**config.mk**
```make
export PLATFORM = asap7
export DESIGN_NAME = seq_mul_4bit
export DESIGN_NICKNAME = d
export VERILOG_FILES = /design/src/rtl/seq_mul_4bit.sv
export SDC_FILE = /design/constraint.sdc
export NUM_CORES = 1
export LEC_CHECK = 0
export BUFFER_PORTS_ARGS = -buffer_cell BUFx2_ASAP7_75t_R
export CAP_MARGIN = 20
export CORE_UTILIZATION = 50
export CORNER = TC
export DETAILED_ROUTE_END_ITERATION = 16
export GPL_ROUTABILITY_DRIVEN = 0
export MAX_ROUTING_LAYER = M5
export PLACE_DENSITY = 0.81
export SYNTH_ARGS = -nofsm -noshare
export SYNTH_HDL_FRONTEND = slang
export SYNTH_SLANG_ARGS = --single-unit
```
**constraint.sdc**
```tcl
# times in ps, capacitances in fF
create_clock -name clk -period 530 [get_ports clk]
set_clock_uncertainty 15 [all_clocks]
set_input_delay 53 -clock clk [delete_from_list [all_inputs] [get_ports clk]]
set_output_delay 53 -clock clk [all_outputs]
set_load 3 [all_outputs]
```
**src/rtl/seq_mul_4bit.sv**
```systemverilog
// Sequential shift-add unsigned multiplier with a start/done handshake.
// Computes the product over W RUN cycles; product stays registered for the display.
module seq_mul_4bit #(
  parameter int W = 4
) (
  input  logic             clk,
  input  logic             rst_n,
  input  logic             start,
  input  logic [W-1:0]     a,
  input  logic [W-1:0]     b,
  output logic             busy,
  output logic             done,
  output logic [2*W-1:0]   product
);

  localparam int CW = $clog2(W);
  localparam logic [CW-1:0] LAST = CW'(W - 1);

  typedef enum logic [1:0] {
    IDLE = 2'd0,
    RUN  = 2'd1,
    DONE = 2'd2
  } state_t;

  state_t           state;
  state_t           state_nxt;
  logic [2*W-1:0]   mcand;
  logic [2*W-1:0]   acc;
  logic [2*W-1:0]   acc_sum;
  logic [W-1:0]     mplier;
  logic [CW-1:0]    cnt;
  logic             accept;
  logic             last_step;

  // DONE accepts a new start just like IDLE, which gives back-to-back operation.
  always_comb begin
    accept    = 1'b0;
    last_step = 1'b0;
    acc_sum   = acc;
    state_nxt = state;
    if (mplier[0]) begin
      acc_sum = acc + mcand;
    end
    case (state)
      IDLE: begin
        if (start) begin
          accept    = 1'b1;
          state_nxt = RUN;
        end
      end
      RUN: begin
        if (cnt == LAST) begin
          last_step = 1'b1;
          state_nxt = DONE;
        end
      end
      DONE: begin
        if (start) begin
          accept    = 1'b1;
          state_nxt = RUN;
        end else begin
          state_nxt = IDLE;
        end
      end
      default: state_nxt = IDLE;
    endcase
  end

  always_ff @(posedge clk or negedge rst_n) begin
    if (!rst_n) begin
      state <= IDLE;
    end else begin
      state <= state_nxt;
    end
  end

  // product is written only on the final RUN edge so partial sums never reach the display.
  always_ff @(posedge clk or negedge rst_n) begin
    if (!rst_n) begin
      mcand   <= '0;
      mplier  <= '0;
      acc     <= '0;
      cnt     <= '0;
      product <= '0;
    end else if (accept) begin
      mcand  <= {{W{1'b0}}, a};
      mplier <= b;
      acc    <= '0;
      cnt    <= '0;
    end else if (state == RUN) begin
      acc    <= acc_sum;
      mcand  <= mcand << 1;
      mplier <= mplier >> 1;
      cnt    <= cnt + CW'(1);
      if (last_step) begin
        product <= acc_sum;
      end
    end
  end

  assign busy = (state == RUN);
  assign done = (state == DONE);

endmodule

```
## After elaboration in Yosys (flattened, before gate mapping)

Cells that the tools add are included.

| cells by class | value |
|---|---|
| add/sub/neg operators | 2 |
| reduce and logical (&&, ||, !) cells | 5 |
| muxes and demuxes | 17 |
| eq/ne operators | 5 |
| bitwise gates (word level) | 1 |

Operator list:

| kind | number |
|---|---|
| 8-bit two-way mux | 5 |
| 8-bit adder | 1 |
| 2-bit two-way mux | 4 |
| 4-bit two-way mux | 2 |
| 2-bit case mux with 3 select lines | 1 |
| 1-bit two-way mux | 5 |
| 2-bit equality test, second input constant | 2 |
| 3-bit AND reduction | 1 |
| 2-bit by 1-bit adder with 2-bit output, second input constant | 1 |
| 2-bit by 1-bit equality test with 1-bit output, second input constant | 1 |
| 2-bit logical NOT | 1 |
| 2-bit by 1-bit != test with 1-bit output, second input constant | 1 |
| 2-bit != test, second input constant | 1 |
| 2-bit AND reduction | 1 |
| 2-bit nonzero test | 1 |
| 2-bit OR reduction | 1 |
| 1-bit NOT | 1 |

| storage, ports and cells | value |
|---|---|
| bits of input ports | 11 |
| bits in registers | 32 |

## Depth between registers and ports, before layout

Gate-level depths: netlist of the first run.

| logic depth | value |
|---|---|
| depth in word-level cells | 5 |
| mapped depth | 8 |
| depth with buffers taken out | 7 |

## Worst setup path after synthesis of the first run

Ideal clock, no wire load.

| path | value |
|---|---|
| kind | reg-to-reg |
| from | register acc[1] |
| to | register acc[4] |
| stages on the path, launching flop included | 8 |
| clock period less this slack | 309.6 ps |
| data required time | 496.0 ps |
| setup slack | 220.4 ps |
| path buffers | 0 |
| setup time | 19.0 ps |
| arrival | 275.6 ps |
| cells stage by stage | DFFASRHQNx1 > INVx1 > FAx1 > MAJx3 > MAJx2 > XOR2x2 > AO31x2 > OA31x2 |

| on the way | value |
|---|---|
| word-level cells in the longest chain between the ends | 4 |

RTL lines:

| item | RTL line | RTL |
|---|---|---|
| from (decl) | 28 | `logic [2*W-1:0] acc;` |
| from (signal assigned) | 91 | `acc <= acc_sum;` |
| 8-bit adder | 42 | `acc_sum = acc + mcand;` |
| 8-bit two-way mux | 41 | `if (mplier[0]) begin` |
| 8-bit two-way mux | 90 | `end else if (state == RUN) begin` |
| 8-bit two-way mux | 85 | `end else if (accept) begin` |

Every way passes these cells. The select of a mux whose other input is x is not followed.
A chain may end at the register's enable or synchronous reset.

## Final worst setup path of the first run

| path | value |
|---|---|
| from | register state[0] |
| to | register product[3] |

| on the way | value |
|---|---|
| word-level cells in the longest chain between the ends | 5 |
| elaborated cells between the ends (all ways) | 8 |
| classes of those cells | eq/ne: 2; mux: 2; bitwise: 1; reduce/logical: 3 |

RTL lines:

| item | RTL line | RTL |
|---|---|---|
| from (decl) | 25 | `state_t state;` |
| from (signal assigned) | 73 | `state <= state_nxt;` |
| 2-bit equality test / 2-bit logical NOT (equally long branches) | 44 | `case (state)` |
| 2-bit OR reduction (no line) | n/a |  |
| 1-bit two-way mux | n/a |  |
| 1-bit NOT (no line) | n/a |  |
| 3-bit AND reduction (no line) * | n/a |  |
| to (signal assigned) | 96 | `product <= acc_sum;` |
| to (decl) | 13 | `output logic [2*W-1:0] product` |

Every way passes the cells marked *; elsewhere a longest branch is shown, timed or not.

==> flow_summary.yaml, run 1 <==
hold_path:
  min_path_cells: 2
  hold_start: "b[3]"
  hold_path_end: "mplier[3]"
  hold_class: "in2reg"
setup_path:
  critPathKind: "reg2reg"
  r2r_setup_slack_ps: 142
  crit_start: "state[0]"
  reg2regPathDepth: 7
  end_kind: "register"
  startpoint_type: "register"
  cp_max_fo: 16
  critPathRequiredTime_ps: 552
  cp.arrival_ps: 410
  r2r_end: "product[3]"
  reg2reg_from: "state[0]"
global_route:
  grt_util_all_layers: 0.09754
  grt_max_degree: 33
  overflow: 0
  grt_pass1_vias: 1904
  grt_pass1_wl_um: 934
timing:
  fmax_mhz: 2579
  slew_viol_final: 0
  setup_violations: 0
  hold_violations: 0
  tns_ps: 0
  min_period_ps: 387.8
  max_slew_margin: 0.5352
  timing.final.crit_share: 0.7317
  rsz0062_at_grt: "false"
  worstMarginPinSlew_ps: 148.7
power:
  p_leak_nw: 21.67
  vdd_drop_max_v: 0.002735
  p_comb_frac: 0.549
  powerDensity_mw_per_mm2: 13620
  p_seq_frac: 0.339
  switching_share: 0.4511
  p_int_mw: 0.2594
  p_sw_mw: 0.2132
  clkPwrFrac: 0.112
synth:
  ys_seq_elements: 32
  yosysTopAreaCell: "DFFASRHQNx1"
  synth_area_leaders: "DFFASRHQNx1, AO21x1, OAI22x1, AND2x2, AO32x1"
  syn-cell-area_um2: 31.00
  yosysTopAreaCellShare: 0.3913
  netlist_instances: 209
  postSynthAreaPerCell_um2: 0.1483
  seq_area_frac_synth: 0.3913
  synth.distinct_cells: 41
  yosysWarnings: 1
layout:
  finalNetCount: 262
  diodes: 0
  area_growth_pct: 11.95
  final_cell_count_no_fill: 307
  drive_above_1_share: 0.3307
cts:
  cts_hold_buf: 0
  cts_setup_buffers: 0
  root_buffer: "BUFx2"
  cts_buffer_depth: 2
  clkSlewWorstSetupHoldPaths_ps: 33
  h-tree-depth: 2
  cts_made_buffers: 5
  cts_tree: "built"
  clkLatencyLatePin_ps: 52
  post_cts_resized: 0
  clock_sinks: 32
die:
  ios: 21
  coreArea_um2: 59.19
  start_util: 0.5236
  die_w_um: 9.873
  rows: 28
  fp.dieH_um: 9.873
  die-area_um2: 97.48
place:
  numPortBuffers: 20
  dp.cells: 299
  dp_hpwl_um: 426.1
route:
  drc: 0
  drtAntennaViolNets: 0
  drtPass1Iterations: 4
  drt_first_iter_violations: 23
  wl_per_cell_um: 1.866
  wl_um: 573
  vias_per_cell: 6.805
  num_vias: 2089
outcome:
  status: "finished, final reports clean"
flow_run:
  maxCapViolations: 0
-- area by class of cell --
class                   count  area (um^2)
repair buffers             20        1.458
flip-flops and latches     32        12.13
clock inverters             1       0.1021
fillers                   330        24.49
clock buffers               7       0.7727
well taps                  56        1.633
inverters                  29        1.327
multi-input cells         130        15.88
tie cells                  32        1.400
-- worst max-delay path, stage by stage (launching register included) --
cell and delay (ps):
DFFASRHQNx1 112, INVx3 25, NAND2x2 41, OR3x1 58, INVx2 42, AND2x2 35
OAI21x1 8, OA211x2 31
-- state kept, by name, summed over array words and instances, names as in the netlist --
signal and count:
product 8, cnt 2, mcand 8, mplier 4
state 2, acc 8
-- cells in the final DEF (no fill, tap or decap), types with 2 or more instances in the layout --
cell type,instances
AND2x2,14
AND3x1,6
AO21x1,16
AO31x2,3
AO32x1,10
AOI21x1,3
AOI221x1,2
BUFx10,2
BUFx2,25
DFFASRHQNx1,32
INVx1,26
INVx2,2
MAJx2,3
NAND2x1,4
NOR2x1,6
OA211x2,5
OA21x2,5
OA221x2,2
OA31x2,2
OAI21x1,5
OAI22x1,9
OR2x2,2
OR3x1,7
OR4x1,2
TIEHIx1,32
XNOR2x1,3
XNOR2x2,6
XOR2x2,5
-- layer usage --
metal  up-vias  routed length (um)  GRT usage
M1         767                   -          -
M3         125                 302     0.1628
M2        1184                 214     0.1652
M4          13                  46    0.01736
M7           -                   0          -
M6           0                   0          -
M5           0                   9    0.01680
-- worst max-delay path by stage --
stage / slack [ps] / endpoint / depth (start not counted)
floorplan: 220 / acc[4] / 7
global placement: 166 / product[5] / 6
detailed placement: 152 / product[3] / 7
CTS: 148 / product[3] / 7
global route: 132 / product[3] / 7
finish: 142 / product[3] / 7
-- cells by family after synthesis --
| logic type | after synthesis | share of synthesized area |
|---|---|---|
| adders and majority gates | 5 | 0.02399 |
| and+or+nand+nor | 46 | 0.1430 |
| buffers and inverters | 46 | 0.09501 |
| DFF | 32 | 0.3913 |
| AOI/OAI and AO/OA | 65 | 0.2714 |
| xor gates and xnor gates | 14 | 0.07385 |
| other | 1 | 0.001411 |
-- Yosys cell counts, drive strengths merged --
master / count
DFFASRHQN: 32
INV: 29
BUF: 17
AO21: 16
AND2: 14
AO32: 10
OAI22: 9
XNOR2: 9
OR3: 7
AND3: 6
NOR2: 6
NAND2: 5
OA211: 5
OA21: 5
OAI21: 5
XOR2: 5
MAJ: 4
AO31: 3
AOI21: 3
AOI221: 2
NOR3: 2
OA221: 2
OA31: 2
OR2: 2
OR4: 2
AND4: 1
AOI211: 1
FA: 1
OA222: 1
OA22: 1
OR5: 1
TIEHI: 1
-- power by group through the flow --
stage               combinational [mW]  clock, mW  sequential, mW
global placement                 0.255          0           0.162
global route                     0.269     0.0556           0.164
floorplan                        0.265          0           0.136
finish                           0.259     0.0530           0.160
detailed placement               0.258          0           0.163
CTS                              0.259     0.0536           0.160
-- through the flow --
step                      utilization  total power [mW]  worst slack, ps  hold WS [ps]  cell area (um^2)
after global routing           0.5862            0.4883            132.2        0.1097             34.70
final                          0.5862            0.4726            142.2         4.690             34.70
after global placement         0.5714            0.4166            165.6         48.10             33.83
after floorplan                     -            0.4004            220.4         16.84             32.35
after CTS                      0.5862            0.4725            147.6         3.134             34.70
after detailed placement       0.5714            0.4207            152.5         46.41             33.83
Power figures use the tool's default switching activity.
==> run 2: changes to the inputs <==
Clock period 530 ps to 370 ps, I/O delays scaled along.
==> run 2 against run 1 <==
Effect of this change: largest cell class unchanged; critical path type unchanged; sequential cell count is the same; worst hold slack lost 0.91 ps; combinational power grew 49%; cell count grew 2.3%; first-iteration DRC count grew to 2.7 times the previous value; setup slack lost 100 ps; sequential share of layout area shrank 0.38 points; sequential power grew 36%; final area grew 1.1%.
==> flow_summary.yaml, run 2 (synthesized netlist as in run 1, its figures left out) <==
outcome:
  status: "finished, final reports clean"
power:
  p_sw_mw: 0.2982
  p_leak_nw: 22.01
  vdd_drop_max_v: 0.004631
  powerDensity_mw_per_mm2: 18910
  p_seq_frac: 0.327
  p_comb_frac: 0.581
  switching_share: 0.4494
  clkPwrFrac: 0.092
  p_int_mw: 0.3653
timing:
  timing.final.crit_share: 0.8902
  hold_ws_ps: 3.780
  setup_violations: 0
  worstMarginPinSlew_ps: 142.8
  rsz0062_at_grt: "false"
  min_period_ps: 329.4
  hold_violations: 0
  setup_slack_ps: 40.64
  tns_ps: 0
  max_slew_margin: 0.5538
  fmax_mhz: 3036
  slew_viol_final: 0
setup_path:
  end_kind: "register"
  crit_start: "acc[1]"
  r2r_setup_slack_ps: 41
  critPathRequiredTime_ps: 389
  setup.worst_path.end: "acc[4]"
  startpoint_type: "register"
  reg2regPathDepth: 7
  cp.arrival_ps: 349
  r2r_end: "acc[4]"
  reg2reg_from: "acc[1]"
  critPathKind: "reg2reg"
  cp_max_fo: 4
flow_run:
  maxCapViolations: 0
cts:
  cts_tree: "built"
  cts_setup_buffers: 0
  clkLatencyLatePin_ps: 52
  post_cts_resized: 0
  h-tree-depth: 2
  clock_sinks: 32
  cts_made_buffers: 5
  clkSlewWorstSetupHoldPaths_ps: 31
  root_buffer: "BUFx2"
  cts_buffer_depth: 2
  cts_hold_buf: 4
die:
  die_w_um: 9.873
  fp.dieH_um: 9.873
  die-area_um2: 97.48
  start_util: 0.5236
  rows: 28
  ios: 21
  coreArea_um2: 59.19
place:
  pre_cts_ws_ps: 47.31
  numPortBuffers: 20
  dpl-instance-area_um2: 34.09
  dp_hpwl_um: 404.9
global_route:
  grt_util_all_layers: 0.09444
  grt_pass1_vias: 1966
  grt_max_degree: 33
  grt_pass1_wl_um: 913
  overflow: 0
route:
  vias_per_cell: 6.624
  num_vias: 2080
  drc: 0
  wl_um: 545
  drtAntennaViolNets: 0
  drtPass1Iterations: 4
  wl_per_cell_um: 1.736
  drt_first_iter_violations: 63
layout:
  final_util: 0.5926
  finalNetCount: 269
  drive_above_1_share: 0.3488
  mostFrequentLayoutCells: "DFFASRHQNx1, TIEHIx1, BUFx2"
  diodes: 0
  largestRegisters: "acc (8), mcand (8), product (8)"
  n_fill_cell: 330
  area_growth_pct: 13.17
  final_area_um2: 35.08
hold_path:
  hold_class: "in2async"
## run 2: how the worst min path moves through the flow
stage / start / end / slack, ps / depth (start not counted)
after global routing: b[3] / mplier[3] / 5 / 3
after CTS: b[3] / mplier[3] / 6 / 3
after detailed placement: mcand[7] / mcand[7] / 48 / 1
final: rst_n / product[3] / 4 / 2
after global placement: mcand[7] / mcand[7] / 47 / 1
after floorplan: rst_n / acc[0] / 0.8 / 0
## run 2: critical path, cell delays in order (launching register included)
cell         delay, ps
DFFASRHQNx1         76
INVx1               27
FAx1                32
MAJx3               42
MAJx2               32
XOR2x2              38
AO31x2              21
OA31x2              27
## run 2: layout make-up
class	count	area, um^2	share of cell area
tie cells	32	1.400	0.03990
clock inverters	1	0.08748	0.002494
clock buffers	7	0.6124	0.01746
well taps	56	1.633	0.04655
inverters	29	1.327	0.03782
multi-input cells	130	15.88	0.4526
repair buffers	27	2.012	0.05736
flip-flops and latches	32	12.13	0.3458
## run 2: metrics by stage
stage,total power [mW],instances
after global placement,0.5971,302
after CTS,0.6656,314
final,0.6635,314
after floorplan,0.5736,240
after global routing,0.6894,314
after detailed placement,0.6045,302
## run 2: power by group through the flow
stage	logic, mW	registers, mW	clock network (mW)
2_1_floorplan	0.379	0.194	0
3_3_place_gp	0.378	0.219	0
3_5_place_dp	0.384	0.220	0
4_1_cts	0.386	0.217	0.0623
5_1_grt	0.404	0.221	0.0645
6_report	0.385	0.217	0.0614
## run 2: metal layers
metal | vias up | GRT usage | wire, um
M3 | 120 | 0.1520 | 282
M4 | 17 | 0.02356 | 48
M7 | - | - | 0
M5 | 0 | 0.01895 | 11
M1 | 782 | - | -
M2 | 1161 | 0.1582 | 203
M6 | 0 | - | 0
==> run 3: changes to the inputs <==
Settings changed: CORE_ASPECT_RATIO from default to 1.2, PLACE_DENSITY 0.81 to 0.68.
==> run 3 against run 2 <==
Effect of this change: sequential power is essentially flat; cell count grew 1.9%; core utilization is 0.17 points lower; die area grew 0.13%; sequential cell count is the same; maximum frequency hardly changed; first-iteration DRC count fell by 27%; non-clock buffer count did not move; count of clock-buffer cells in the layout up 1; power rose by 0.12%; clock power is essentially flat; largest power group unchanged; setup slack improved by 0.26 ps.
==> flow_summary.yaml, run 3 (synthesized netlist as in run 1, its figures left out) <==
place:
  numPortBuffers: 20
  dp_hpwl_um: 386.3
timing:
  slew_viol_final: 0
  hold_violations: 0
  worstMarginPinSlew_ps: 142.9
  timing.final.crit_share: 0.8895
  fmax_mhz: 3039
  setup_violations: 0
  tns_ps: 0
  min_period_ps: 329.1
  max_slew_margin: 0.5535
  hold_ws_ps: 2.828
  rsz0062_at_grt: "false"
cts:
  cts_buffer_depth: 2
  cts_made_buffers: 5
  root_buffer: "BUFx2"
  clkSlewWorstSetupHoldPaths_ps: 31
  h-tree-depth: 2
  post_cts_resized: 0
  clkLatencyLatePin_ps: 51
  cts_tree: "built"
  clock_sinks: 32
layout:
  diodes: 0
  mostFrequentLayoutCells: "DFFASRHQNx1, TIEHIx1, BUFx2"
  regArea_um2: 12.13
  multi_input_area_um2: 15.88
  largestRegisters: "acc (8), mcand (8), product (8)"
  area_growth_pct: 13.73
  finalNetCount: 269
  n_fill_cell: 333
  drive_above_1_share: 0.3488
die:
  ios: 21
  start_util: 0.5196
  coreArea_um2: 59.66
  fp.dieH_um: 10.62
  die_w_um: 9.187
  rows: 31
  die-area_um2: 97.60
route:
  drtPass1Iterations: 3
  wl_um: 538
  drtAntennaViolNets: 0
  num_vias: 2073
  wl_per_cell_um: 1.681
  drt_first_iter_violations: 46
  vias_per_cell: 6.478
  drc: 0
hold_path:
  hold_start: "start"
  hold_path_end: "state[0]"
  hold_class: "in2reg"
  min_path_cells: 2
global_route:
  grt_util_all_layers: 0.09448
  grt_pass1_wl_um: 891
  grt_pass1_vias: 1928
  grt_max_degree: 33
  overflow: 0
setup_path:
  startpoint_type: "register"
  crit_buf_inv: 1
  end_kind: "register"
  reg2reg_from: "acc[1]"
  path_cells: "INVx1 > FAx1 > MAJx3 > MAJx2 > XOR2x2 > AO31x2 > OA31x2"
  cp_max_fo: 4
  r2r_setup_slack_ps: 41
  critPathKind: "reg2reg"
  reg2regPathDepth: 7
  crit_path_top_delay_cell: "DFFASRHQNx1"
  r2r_end: "acc[4]"
  critPathTopFamily: "adder cells"
  max_stage_delay_ps: 76
  critPathRequiredTime_ps: 389
  cp.arrival_ps: 348
power:
  p_leak_nw: 22.01
  p_int_mw: 0.3688
  clkPwrFrac: 0.093
  vdd_drop_max_v: 0.003418
  p_comb_frac: 0.582
  p_seq_frac: 0.326
  p_sw_mw: 0.2955
  switching_share: 0.4448
  powerDensity_mw_per_mm2: 18840
outcome:
  status: "finished, final reports clean"
flow_run:
  maxCapViolations: 0
==> run 3: cell types whose count changed in the layout (fill, tap and decap cells not counted) <==
| cell | before | now |
|---|---|---|
| INVx4 | 1 | 0 |
| BUFx3 | 3 | 4 |
==> run 3: power groups by stage <==
stage | sequential (mW) | clock [mW] | combinational (mW)
final | 0.216 | 0.0616 | 0.386
after global placement | 0.219 | 0 | 0.385
after global routing | 0.221 | 0.0654 | 0.404
after floorplan | 0.194 | 0 | 0.379
after CTS | 0.217 | 0.0623 | 0.387
after detailed placement | 0.220 | 0 | 0.386
==> run 3: routing by layer <==
| layer | routed length (um) | up-vias | GRT usage |
|---|---|---|---|
| M7 | 0 | - | - |
| M6 | 0 | 0 | - |
| M5 | 10 | 0 | 0.02126 |
| M4 | 34 | 14 | 0.01772 |
| M3 | 284 | 105 | 0.1607 |
| M2 | 208 | 1174 | 0.1504 |
| M1 | - | 780 | - |
==> run 3: worst max-delay path by stage <==
stage,start,end,slack (ps),cells past startpoint
6_report,acc[1],acc[4],41,7
5_1_grt,acc[1],acc[4],33,7
4_1_cts,acc[1],acc[4],43,7
3_5_place_dp,acc[1],acc[4],48,7
3_3_place_gp,acc[1],acc[4],52,7
2_1_floorplan,acc[1],acc[4],60,7
==> run 3: layout make-up <==
| type | count | share of cell area |
|---|---|---|
| Timing Repair Buffer | 27 | 0.05749 |
| Inverter | 29 | 0.03763 |
| Clock buffer | 8 | 0.01944 |
| Tap cell | 62 | 0.05128 |
| Multi-Input combinational cell | 130 | 0.4504 |
| Sequential cell | 32 | 0.3441 |
| Tie cell | 32 | 0.03970 |
==> run 3: what timing repair did <==
item / in CTS / in global routing
hold buffers: 3 / 0
endpoints found under the hold margin: 34 / 0
setup buffers: 0 / 0
==> run 3: stage by stage <==
| step | worst slack, ps | area [um^2] | std cells | total power, mW | utilization |
|---|---|---|---|---|---|
| after floorplan | 60.41 | 32.35 | 240 | 0.5736 | - |
| after global placement | 52.34 | 34.35 | 309 | 0.6036 | 0.5758 |
| after detailed placement | 48.49 | 34.35 | 309 | 0.6062 | 0.5758 |
| after CTS | 42.74 | 35.25 | 320 | 0.6665 | 0.5909 |
| after global routing | 33.30 | 35.25 | 320 | 0.6910 | 0.5909 |
| final | 40.90 | 35.25 | 320 | 0.6643 | 0.5909 |
